===== src/rtl/add_seq_pkg.sv =====
// Shared definitions for the byte-serial add sequencer: FSM states, slice width
// and the slice-index width helper.
package add_seq_pkg;

    localparam int unsigned SLICE_W = 8;

    typedef enum logic [1:0] {
        IDLE = 2'd0,
        RUN  = 2'd1,
        DONE = 2'd2
    } add_state_t;

    // Index width for NBYTES slices; never narrower than one bit.
    function automatic int unsigned idx_width(input int unsigned nbytes);
        return (nbytes <= 1) ? 1 : $clog2(nbytes);
    endfunction

endpackage


===== src/rtl/fulladder_8.sv =====
// Purely combinational 8-bit ripple-carry adder, shared across all byte slices.
module fulladder_8 (
    input  logic [7:0] a,
    input  logic [7:0] b,
    input  logic       cin,
    output logic [7:0] sum,
    output logic       cout
);

    logic [8:0] c;

    always_comb begin
        c    = '0;
        sum  = '0;
        c[0] = cin;
        for (int unsigned i = 0; i < 8; i++) begin
            sum[i]  = a[i] ^ b[i] ^ c[i];
            c[i+1]  = (a[i] & b[i]) | (a[i] & c[i]) | (b[i] & c[i]);
        end
        cout = c[8];
    end

endmodule


===== src/rtl/add8_seq_ctrl.sv =====
// Multi-byte adder that feeds one slice per cycle through a shared fulladder_8,
// LSB first, chaining the carry through carry_q between cycles.
module add8_seq_ctrl
    import add_seq_pkg::*;
#(
    parameter int unsigned NBYTES = 4,
    localparam int unsigned W     = 8 * NBYTES
) (
    input  logic         clk,
    input  logic         rst_n,
    input  logic         in_valid,
    output logic         in_ready,
    input  logic [W-1:0] a,
    input  logic [W-1:0] b,
    input  logic         cin,
    output logic         out_valid,
    input  logic         out_ready,
    output logic [W-1:0] sum,
    output logic         cout,
    output logic         busy
);

    localparam int unsigned IW = idx_width(NBYTES);
    localparam logic [IW-1:0] LAST = IW'(NBYTES - 1);

    add_state_t state, state_nx;

    logic [IW-1:0]      idx;
    logic               carry_q;
    logic [W-1:0]       a_q;
    logic [W-1:0]       b_q;
    logic [SLICE_W-1:0] fa_a;
    logic [SLICE_W-1:0] fa_b;
    logic [SLICE_W-1:0] fa_sum;
    logic               fa_cout;
    logic               accept;
    logic               last;

    assign in_ready = (state == IDLE);
    assign busy     = (state == RUN) || (state == DONE);
    assign accept   = in_valid && in_ready;
    assign last     = (idx == LAST);

    // Slice mux compares idx against constant slice numbers so every part
    // select has a fixed base.
    always_comb begin
        fa_a = '0;
        fa_b = '0;
        for (int unsigned i = 0; i < NBYTES; i++) begin
            if (idx == IW'(i)) begin
                fa_a = a_q[SLICE_W*i +: SLICE_W];
                fa_b = b_q[SLICE_W*i +: SLICE_W];
            end
        end
    end

    fulladder_8 u_fa (
        .a    (fa_a),
        .b    (fa_b),
        .cin  (carry_q),
        .sum  (fa_sum),
        .cout (fa_cout)
    );

    always_ff @(posedge clk or negedge rst_n) begin
        if (!rst_n) begin
            state <= IDLE;
        end else begin
            state <= state_nx;
        end
    end

    always_comb begin
        state_nx = state;
        unique case (state)
            IDLE: if (accept) state_nx = RUN;
            RUN:  if (last) state_nx = DONE;
            DONE: if (out_valid && out_ready) state_nx = IDLE;
            default: state_nx = IDLE;
        endcase
    end

    always_ff @(posedge clk or negedge rst_n) begin
        if (!rst_n) begin
            idx       <= '0;
            carry_q   <= 1'b0;
            a_q       <= '0;
            b_q       <= '0;
            sum       <= '0;
            cout      <= 1'b0;
            out_valid <= 1'b0;
        end else begin
            unique case (state)
                IDLE: begin
                    if (accept) begin
                        a_q     <= a;
                        b_q     <= b;
                        carry_q <= cin;
                        idx     <= '0;
                        sum     <= '0;
                        cout    <= 1'b0;
                    end
                end
                RUN: begin
                    for (int unsigned i = 0; i < NBYTES; i++) begin
                        if (idx == IW'(i)) sum[SLICE_W*i +: SLICE_W] <= fa_sum;
                    end
                    carry_q <= fa_cout;
                    if (last) begin
                        idx       <= '0;
                        cout      <= fa_cout;
                        out_valid <= 1'b1;
                    end else begin
                        idx <= idx + 1'b1;
                    end
                end
                DONE: begin
                    if (out_valid && out_ready) out_valid <= 1'b0;
                end
                default: ;
            endcase
        end
    end

    idx_in_range: assert property (@(posedge clk) disable iff (!rst_n)
        int'(idx) < int'(NBYTES));

endmodule

===== config.mk =====
export PLATFORM = ihp-sg13g2
export DESIGN_NAME = add8_seq_ctrl
export DESIGN_NICKNAME = d
export VERILOG_FILES = /design/src/rtl/add_seq_pkg.sv /design/src/rtl/fulladder_8.sv /design/src/rtl/add8_seq_ctrl.sv
export SDC_FILE = /design/constraint.sdc
export NUM_CORES = 1
export LEC_CHECK = 0
export ABC_AREA = 1
export BUFFER_PORTS_ARGS = -buffer_cell sg13g2_buf_4
export CAP_MARGIN = 0
export CORE_MARGIN = 20
export CORE_UTILIZATION = 55
export DETAILED_ROUTE_END_ITERATION = 10
export PLACE_DENSITY_LB_ADDON = 0.12
export SYNTH_ARGS = -nofsm -noshare
export SYNTH_HDL_FRONTEND = slang
export SYNTH_SLANG_ARGS = --single-unit

===== constraint.sdc =====
create_clock -name clk -period 2.6 [get_ports clk]
set_input_delay 0.26 -clock clk [delete_from_list [all_inputs] [get_ports clk]]
set_output_delay 0.26 -clock clk [all_outputs]
set_load 0.1 [all_outputs]

==> results of run 1 <==
state kept, by name, summed over array words and instances (netlist names):
| register | flops |
|---|---|
| cout | 1 |
| state | 2 |
| sum | 32 |
| b_q | 32 |
| carry_q | 1 |
| a_q | 32 |
| idx | 2 |
| out_valid | 1 |
kinds of logic (layout without fill, tap and decap cells):
group | count (synthesis) | count (layout) | share of synthesized area [%]
multiplexers | 62 | 62 | 13.3
AO/OA/AOI/OAI | 74 | 74 | 8.74
AND/OR/NAND/NOR | 136 | 136 | 13.3
flip-flops | 103 | 103 | 59.8
XOR/XNOR | 1 | 1 | 0.172
buffers and inverters | 52 | 203 | 4.64
worst reg2reg max path, stage delays in order (launching register included):
cell and delay (ns):
dfrbpq_1 0.27, nor2_2 0.10, buf_1 0.17, a22oi_1 0.11, nand2_1 0.08, nand2_1 0.08
nand3_1 0.12, nand2_2 0.06, nand3_1 0.16, nand2_2 0.06, nand3_1 0.14, nand2_2 0.06
nand3_1 0.14, nand2_2 0.06, nand3_1 0.10, nand3_1 0.08, nand3_1 0.13, nand3_1 0.12
nand4_1 0.13, nand2_1 0.05
cell usage after synthesis:
cell type / instances
a21o_1: 1
or2_1: 1
buf_1: 17
buf_16: 1
mux2_1: 62
nor2_1: 38
nand3b_1: 4
nor2_2: 3
nand2_2: 8
nand3_1: 19
nand2_1: 46
nor3_1: 1
xnor2_1: 1
nand4_1: 4
nor2b_1: 3
nand2b_1: 8
a22oi_1: 17
inv_2: 1
and3_1: 1
dfrbpq_1: 103
a21oi_1: 45
inv_1: 31
buf_8: 2
o21ai_1: 5
a221oi_1: 6
metal layers:
layer | wire length (um) | global-route usage (%) | vias up
Metal1 | - | - | 1843
Metal2 | 8470 | 21.1 | 1620
Metal3 | 7230 | 13.4 | 56
Metal4 | 278 | 0 | 2
Metal5 | 12 | 0 | -
final timing paths:
check	startpoint	to
max in group asynchronous	rst_n	b_q[0]$_DFFE_PN0P_
hold reg to reg	b_q[10]$_DFFE_PN0P_	b_q[10]$_DFFE_PN0P_
min in group asynchronous	rst_n	a_q[20]$_DFFE_PN0P_
setup / recovery	idx[1]$_DFFE_PN0P_	sum[15]$_DFFE_PN0P_
hold / removal	b[10]	b_q[10]$_DFFE_PN0P_
setup reg to reg	idx[1]$_DFFE_PN0P_	sum[15]$_DFFE_PN0P_
metrics by stage:
stage	hold slack, ns	instances	setup WS (ns)	instance area [um2]	util (%)
global placement	0.286	552	0.464	10000	67.2
floorplan	0.271	428	0.657	8440	-
detailed placement	0.292	552	0.284	10000	67.2
CTS	0.0903	578	0.264	10500	70.1
finish	0.105	579	0.263	10500	70.3
global route	0.0746	579	0.00431	10500	70.3
timing repair:
item	4_1_cts	5_1_grt
endpoints found under the hold margin	0	0
resized for setup	0	1
setup endpoints to repair	0	8
setup buffers	0	1
cell type report:
| type | instances | area, um2 |
|---|---|---|
| sequential | 103 | 5050 |
| fill | 669 | 4440 |
| multi-input combinational | 273 | 3000 |
| timing repair buffer | 145 | 1810 |
| clock buffer | 17 | 392 |
| inverter | 32 | 176 |
| clock inverter | 9 | 49.0 |
==> results.sh, run 1 <==
export IMPL_synth_seq_area_share_pct=59.8
export IMPL_num_vias=3521
export IMPL_worstMarginPinSlew_ns=0.252
export IMPL_ant_nets=0
export IMPL_reg2reg_slack_ns=0.26
export IMPL_crit_family="simple AND/OR/NAND/NOR gates"
export IMPL_path_buf_inv=1
export IMPL_yosysUniqueCellTypes=25
export IMPL_root_buffer="buf_4"
export IMPL_tapCellCount=0
export IMPL_critPathKind="flop to flop"
export IMPL_antenna_found_initial=0
export IMPL_grt_pass1_vias=3778
export IMPL_place_congestion=0.524
export IMPL_drt_pass1_iter_count=4
export IMPL_cts_max_path_buffers=2
export IMPL_violations="fanout limit"
export IMPL_die_height_um=164
export IMPL_clkSinkCount=103
export IMPL_core_area_um2=14900
export IMPL_max_stage_delay_ns=0.27
export IMPL_outcome="complete, but fails checks"
export IMPL_start_util_pct=56.6
export IMPL_wl_per_cell_um=27.6
export IMPL_setup_viol_count_final=0
export IMPL_holdBufCountCts=0
export IMPL_numCtsBuffers=17
export IMPL_drcViolationCount=0
export IMPL_overflow=0
export IMPL_synth_top_area_cell="dfrbpq_1"
export IMPL_die_width_um=164
export IMPL_crit_chain="nor2_2 -> buf_1 -> a22oi_1 -> nand2_1 -> nand2_1 -> nand3_1 -> nand2_2 -> nand3_1 -> nand2_2 -> nand3_1 -> nand2_2 -> nand3_1 -> nand2_2 -> nand3_1 -> nand3_1 -> nand3_1 -> nand3_1 -> nand4_1 -> nand2_1"
export IMPL_hold_violations=0
export IMPL_fp_dieArea_um2=26900
export IMPL_rsz0062_at_grt="false"
export IMPL_crit_cells=19
export IMPL_fin_crit_sh_pct=89.9
export IMPL_clock_skew_ns=0.00255
export IMPL_wirelength_um=16000
export IMPL_worstPathMaxFanout=8
export IMPL_synth_area_per_cell_um2=19.7
export IMPL_cts_tree="built"
export IMPL_cp_arrival_ns=2.56
export IMPL_synth_top_area_share_pct=59.8
export IMPL_required_ns=2.82
export IMPL_fin_nets=641
export IMPL_drv_fanout=1
export IMPL_synth_area_um2=8440
export IMPL_synthesis_instances=428
export IMPL_max_freq_ghz=0.428
export IMPL_min_path_cells=3
export IMPL_final_common_cell="buf_4"
export IMPL_grt_pass1_wl_um=24900
export IMPL_ios=105
export IMPL_clock_latency_ns=0.34
export IMPL_clk_pin_slew_worst_paths_ns=0.04
export IMPL_drive_gt1_share_pct=23.3
export IMPL_grt_util_all_layers_pct=8.38
export IMPL_relSlewSlack_pct=89.9
export IMPL_cp_common_cell="nand3_1"
export IMPL_end_kind="flop"
export IMPL_fin_setup_tns_ns=0
export IMPL_syn_num_nets=497
export IMPL_hold_class="input pin to flop"
export IMPL_rows=32
export IMPL_synth_area_leaders="dfrbpq_1, mux2_1, a21oi_1, nand2_1, nor2_1"
export IMPL_area_growth_pct=24.2
export IMPL_port_buffers=104
export IMPL_initialDrtViolationCount=219
export IMPL_slew_violations=0
export IMPL_final_min_clock_period_ns=2.34
export IMPL_hpwl_um=12800
export IMPL_crit_slowest_cell="dfrbpq_1"
export IMPL_start_kind="flop"
export IMPL_antenna_cells=0
export IMPL_worst_r2r_cell_count=19
export IMPL_grt_max_degree=17
export IMPL_drv_cap=0
export IMPL_final_cell_mix="buf_4, dfrbpq_1, mux2_1"
export IMPL_ys_warn_count=1
export IMPL_ys_ff_latch=103
export IMPL_viasPerCell=6.08
export IMPL_htreeDepth=4
Power of run 1 is not shown: default switching activity piles up to over one toggle a cycle in this logic, so the estimate is an artifact.
==> inputs of run 2 (changes only) <==
--- a/config.mk
+++ b/config.mk
@@ -11,7 +11,7 @@
 export CORE_MARGIN = 20
 export CORE_UTILIZATION = 55
 export DETAILED_ROUTE_END_ITERATION = 10
-export PLACE_DENSITY_LB_ADDON = 0.12
+export PLACE_DENSITY = 0.79
 export SYNTH_ARGS = -nofsm -noshare
 export SYNTH_HDL_FRONTEND = slang
 export SYNTH_SLANG_ARGS = --single-unit
==> run 2 against run 1 <==
The flow still finishes with violations (fanout limit); routed wire length grew 0.94%; global-route usage is essentially flat; utilization barely moved; critical path depth decreased by 1; die area unchanged; worst hold slack improved by 0.0092 ns; largest cell class unchanged; setup slack improved by 0.066 ns.
==> results.sh, run 2 (same netlist as run 1, synthesis figures left out) <==
export IMPL_root_buffer="buf_4"
export IMPL_setup_viol_count_final=0
export IMPL_final_common_cell="buf_4"
export IMPL_place_congestion=0.527
export IMPL_final_util_pct=70.2
export IMPL_slew_violations=0
export IMPL_initialDrtViolationCount=118
export IMPL_clock_latency_ns=0.33
export IMPL_cts_setup_buffers=0
export IMPL_metal3_usage_pct=12.9
export IMPL_hold_ws_ns=0.114
export IMPL_cts_resized=0
export IMPL_grt_busiest_layer="Metal2"
export IMPL_required_ns=2.81
export IMPL_port_buffers=104
export IMPL_fp_dieArea_um2=26900
export IMPL_core_area_um2=14900
export IMPL_fillCellCount=666
export IMPL_cp_arrival_ns=2.48
export IMPL_hold_violations=0
export IMPL_ant_nets=0
export IMPL_finalInstanceArea_um2=10500
export IMPL_holdBufCountCts=0
export IMPL_final_min_clock_period_ns=2.27
export IMPL_multi_input_area_um2=3000
export IMPL_fin_nets=642
export IMPL_drcViolationCount=0
export IMPL_crit_chain="nor2_2 -> inv_1 -> o21ai_1 -> nor3_1 -> nand3_1 -> nand2_2 -> nand3_1 -> nand2_2 -> nand3_1 -> nand2_2 -> nand3_1 -> nand2_2 -> nand3_1 -> nand3_1 -> nand3_1 -> nand3_1 -> nand4_1 -> nand2_1"
export IMPL_end_kind="flop"
export IMPL_die_height_um=164
export IMPL_seqCellArea_um2=5050
export IMPL_drt_pass1_iter_count=4
export IMPL_grt_util_metal4_pct=0.137
export IMPL_hold_class="input pin to flop"
export IMPL_htreeDepth=4
export IMPL_drive_gt1_share_pct=22.9
export IMPL_cts_max_path_buffers=2
export IMPL_start_util_pct=56.6
export IMPL_viasPerCell=5.95
export IMPL_area_growth_pct=24.2
export IMPL_cts_tree="built"
export IMPL_antenna_cells=0
export IMPL_crit_slowest_cell="dfrbpq_1"
export IMPL_rsz0062_at_grt="false"
export IMPL_worstPathMaxFanout=7
export IMPL_hpwl_um=13200
export IMPL_drv_fanout=1
export IMPL_violations="fanout limit"
export IMPL_ios=105
export IMPL_wl_per_cell_um=27.8
export IMPL_largestRegisters="a_q x32, b_q x32, sum x32"
export IMPL_start_kind="flop"
export IMPL_wirelength_um=16100
export IMPL_die_width_um=164
export IMPL_num_vias=3453
export IMPL_relSlewSlack_pct=87.3
export IMPL_clk_pin_slew_worst_paths_ns=0.04
export IMPL_fin_setup_tns_ns=0
export IMPL_overflow=0
export IMPL_metal2_usage_pct=21.5
export IMPL_fin_crit_sh_pct=87.3
export IMPL_final_cell_mix="buf_4, dfrbpq_1, mux2_1"
export IMPL_rows=32
export IMPL_outcome="complete, but fails checks"
export IMPL_numCtsBuffers=17
export IMPL_placed_area_um2=10000
export IMPL_max_freq_ghz=0.440
export IMPL_cp_common_cell="nand3_1"
export IMPL_critPathKind="flop to flop"
export IMPL_grt_max_degree=17
export IMPL_grt_pass1_vias=3775
export IMPL_grt_pass1_wl_um=25300
export IMPL_clkSinkCount=103
export IMPL_grt_util_all_layers_pct=8.39
export IMPL_worstMarginPinSlew_ns=0.318
export IMPL_tapCellCount=0
export IMPL_max_stage_delay_ns=0.27
export IMPL_drv_cap=0
export IMPL_clock_skew_ns=0.00580
export IMPL_antenna_found_initial=0
-- run 2: cell count changes in the layout (fill, tap and decap cells not counted) --
cell / previous run / this run
buf_1: 40 / 42
dfrbpq_1: 102 / 103
dfrbpq_2: 1 / 0
buf_4: 106 / 105
-- run 2: layout make-up --
type | count | area share (%)
clock buffers | 17 | 3.74
clock inverters | 9 | 0.467
inverters | 32 | 1.68
multi-input cells | 273 | 28.7
flip-flops and latches | 103 | 48.1
repair buffers | 146 | 17.3
-- run 2: final timing paths --
path / cells past startpoint / slack [ns] / end / startpoint
min in group asynchronous: 1 / 0.13 / sum[12]$_DFFE_PN0P_ / rst_n
max reg2reg: 18 / 0.33 / sum[23]$_DFFE_PN0P_ / idx[1]$_DFFE_PN0P_
min: 2 / 0.11 / a_q[17]$_DFFE_PN0P_ / a[17]
max: 18 / 0.33 / sum[23]$_DFFE_PN0P_ / idx[1]$_DFFE_PN0P_
min reg2reg: 2 / 0.31 / b_q[10]$_DFFE_PN0P_ / b_q[10]$_DFFE_PN0P_
max in group asynchronous: 4 / 1.69 / state[1]$_DFFE_PN0P_ / rst_n
-- run 2: per-layer routing --
metal	vias up	routed length (um)
Metal1	1845	-
Metal2	1551	8800
Metal3	57	6910
Metal4	0	425
Metal5	-	0
-- run 2: worst max-delay path: cells and delay by family (launching register included) --
kind                   cells  cell delay, ns
AOI/OAI and AO/OA          1            0.08
and+or+nand+nor           16            1.70
buffers and inverters      1            0.10
DFF                        1            0.27
-- run 2: per-stage QoR --
stage | instances | setup WS [ns]
CTS | 580 | 0.372
global placement | 554 | 0.572
finish | 580 | 0.329
detailed placement | 554 | 0.396
global route | 580 | 0.120
floorplan | 428 | 0.657
Power of run 2 is left out for the same reason.
==> inputs of run 3 (changes only) <==
--- a/config.mk
+++ b/config.mk
@@ -5,11 +5,10 @@
 export SDC_FILE = /design/constraint.sdc
 export NUM_CORES = 1
 export LEC_CHECK = 0
-export ABC_AREA = 1
 export BUFFER_PORTS_ARGS = -buffer_cell sg13g2_buf_4
 export CAP_MARGIN = 0
 export CORE_MARGIN = 20
-export CORE_UTILIZATION = 55
+export CORE_UTILIZATION = 56
 export DETAILED_ROUTE_END_ITERATION = 10
 export PLACE_DENSITY = 0.79
 export SYNTH_ARGS = -nofsm -noshare
==> run 3 against run 2 <==
The run still ends with fanout limit unresolved; global-route usage increased by 0.23 points; worst hold slack got worse by 0.0037 ns; clock skew about the same; final cell count decreased by 0.52%; sequential share of layout area decreased by 3.2 points; critical path type unchanged.
==> results.sh, run 3 <==
export IMPL_wl_per_cell_um=31.1
export IMPL_start_util_pct=58.1
export IMPL_cp_arrival_ns=2.25
export IMPL_grt_pass1_vias=3893
export IMPL_synth_top_area_cell="dfrbpq_1"
export IMPL_final_min_clock_period_ns=2.04
export IMPL_cts_resized=0
export IMPL_r2r_end="sum[30]$_DFFE_PN0P_"
export IMPL_wirelength_um=18000
export IMPL_fin_crit_sh_pct=78.4
export IMPL_die_height_um=169
export IMPL_numCtsBuffers=17
export IMPL_max_freq_ghz=0.491
export IMPL_p_sw_mw=3.04
export IMPL_violations="fanout limit"
export IMPL_clock_skew_ns=0.00616
export IMPL_leakagePower_nw=392
export IMPL_start_kind="flop"
export IMPL_crit_slowest_cell="dfrbpq_1"
export IMPL_min_path_cells=2
export IMPL_slew_violations=0
export IMPL_synth_area_leaders="dfrbpq_1, mux2_1, mux4_1, o21ai_1, nand2_1"
export IMPL_end_kind="flop"
export IMPL_synth_most_common_cell="dfrbpq_1"
export IMPL_crit_chain="buf_4 -> mux4_1 -> a21oi_1 -> or3_1 -> a221oi_1 -> buf_1 -> or3_1 -> nand3_1"
export IMPL_fillCellCount=712
export IMPL_r2r_start="idx[0]$_DFFE_PN0P_"
export IMPL_critPathKind="flop to flop"
export IMPL_power_frac_seq_pct=42.0
export IMPL_largestRegisters="a_q x32, b_q x32, sum x32"
export IMPL_required_ns=2.82
export IMPL_final_cell_mix="buf_4, dfrbpq_1, mux2_1"
export IMPL_worstPathMaxFanout=8
export IMPL_cts_tree="built"
export IMPL_initialDrtViolationCount=133
export IMPL_worst_r2r_cell_count=8
export IMPL_hold_path_endpoint="b_q[12]$_DFFE_PN0P_"
export IMPL_ys_ff_latch=103
export IMPL_hold_violations=0
export IMPL_relSlewSlack_pct=85.5
export IMPL_final_common_cell="buf_4"
export IMPL_ys_warn_count=1
export IMPL_synth_area_per_cell_um2=21.4
export IMPL_grt_max_degree=17
export IMPL_final_util_pct=69.9
export IMPL_synthesis_instances=435
export IMPL_clock_latency_ns=0.34
export IMPL_yosysUniqueCellTypes=30
export IMPL_fin_nets=639
export IMPL_grt_util_all_layers_pct=8.63
export IMPL_p_clk_share_pct=10.4
export IMPL_cp_common_cell="or3_1"
export IMPL_tapCellCount=0
export IMPL_drcViolationCount=0
export IMPL_clk_pin_slew_worst_paths_ns=0.04
export IMPL_hpwl_um=14500
export IMPL_swShare_pct=36.6
export IMPL_num_vias=3699
export IMPL_drt_pass1_iter_count=6
export IMPL_reg2reg_slack_ns=0.56
export IMPL_worstMarginPinSlew_ns=0.364
export IMPL_core_area_um2=16000
export IMPL_fin_setup_tns_ns=0
export IMPL_syn_num_nets=504
export IMPL_p_int_mw=5.26
export IMPL_setup_viol_count_final=0
export IMPL_antenna_found_initial=0
export IMPL_antenna_cells=0
export IMPL_drv_fanout=1
export IMPL_root_buffer="buf_4"
export IMPL_port_buffers=104
export IMPL_rows=33
export IMPL_synthTopCellsByCount="dfrbpq_1, mux2_1, nand2_1, o21ai_1, nor2_1"
export IMPL_hold_start="b[12]"
export IMPL_cts_max_path_buffers=2
export IMPL_area_growth_pct=20.4
export IMPL_cts_setup_buffers=0
export IMPL_hold_class="input pin to flop"
export IMPL_worst_slack_ns=0.562
export IMPL_drive_gt1_share_pct=21.5
export IMPL_viasPerCell=6.41
export IMPL_grt_pass1_wl_um=27400
export IMPL_synth_top_area_share_pct=54.2
export IMPL_htreeDepth=4
export IMPL_clkSinkCount=103
export IMPL_combPwrFrac_pct=47.6
export IMPL_ys_flop_type="dfrbpq_1"
export IMPL_p_per_area_nw_per_um2=740
export IMPL_outcome="complete, but fails checks"
export IMPL_ant_nets=0
export IMPL_place_ws_ns=0.597
export IMPL_ir_drop_uv=11200
export IMPL_holdBufCountCts=0
export IMPL_synth_seq_area_share_pct=54.2
export IMPL_max_stage_delay_ns=0.37
export IMPL_ios=105
export IMPL_fp_dieArea_um2=28600
export IMPL_die_width_um=169
export IMPL_rsz0062_at_grt="false"
export IMPL_synth_area_um2=9320
export IMPL_place_congestion=0.545
export IMPL_drv_cap=0
export IMPL_overflow=0
run 3: worst max-delay path, delay by kind of cell, from the launching register on:
kind            cells  cell delay, ns
compound gates      2            0.43
buf+inv             2            0.48
flops               1            0.37
mux                 1            0.22
simple gates        3            0.42
run 3: power by group through the flow:
stage,Clock [mW],Sequential [mW],Combinational (mW)
after floorplan,0,3.93,2.65
after global placement,0,3.51,3.82
after detailed placement,0,3.51,3.93
after CTS,0.882,3.49,3.93
after global routing,0.940,3.54,4.24
final,0.862,3.48,3.95
run 3: final cells by class:
type	instances	area (um2)	share of cell area, %
clock buffers	17	392	3.49
clock inverters	9	49.0	0.437
inverters	6	32.7	0.291
flip-flops and latches	103	5050	45.0
repair buffers	147	1830	16.3
multi-input cells	295	3870	34.5
run 3: cells by family after synthesis:
group	after synthesis	share of synthesized area (%)
xor gates and xnor gates	14	2.18
buffers and inverters	37	4.30
and+or+nand+nor	135	12.6
muxes	88	20.6
AOI/OAI and AO/OA	58	6.13
DFF	103	54.2
run 3: how the worst max path moves through the flow:
| stage | start | endpoint | slack, ns | cells past startpoint |
|---|---|---|---|---|
| after floorplan | state[1]$_DFFE_PN0P_ | a_q[13]$_DFFE_PN0P_ | 0.78 | 7 |
| after global placement | idx[0]$_DFFE_PN0P_ | sum[6]$_DFFE_PN0P_ | 0.69 | 8 |
| after detailed placement | idx[0]$_DFFE_PN0P_ | sum[30]$_DFFE_PN0P_ | 0.60 | 8 |
| after CTS | idx[0]$_DFFE_PN0P_ | sum[30]$_DFFE_PN0P_ | 0.58 | 8 |
| after global routing | idx[0]$_DFFE_PN0P_ | sum[6]$_DFFE_PN0P_ | 0.42 | 8 |
| final | idx[0]$_DFFE_PN0P_ | sum[30]$_DFFE_PN0P_ | 0.56 | 8 |
run 3: through the flow:
| step | hold WS (ns) | power, mW | cells | area, um2 |
|---|---|---|---|---|
| after floorplan | 0.299 | 6.58 | 435 | 9320 |
| final | 0.110 | 8.30 | 577 | 11200 |
| after global routing | 0.0692 | 8.72 | 577 | 11200 |
| after CTS | 0.0926 | 8.31 | 577 | 11200 |
| after global placement | 0.275 | 7.33 | 551 | 10800 |
| after detailed placement | 0.279 | 7.44 | 551 | 10800 |
run 3: per-layer routing:
layer	up-vias	global-route usage [%]	wire, um
Metal1	1923	-	-
Metal2	1705	21.0	8930
Metal3	68	14.3	8460
Metal4	3	0	555
Metal5	-	0	14
Note: power is estimated with default switching activity, not from simulation.
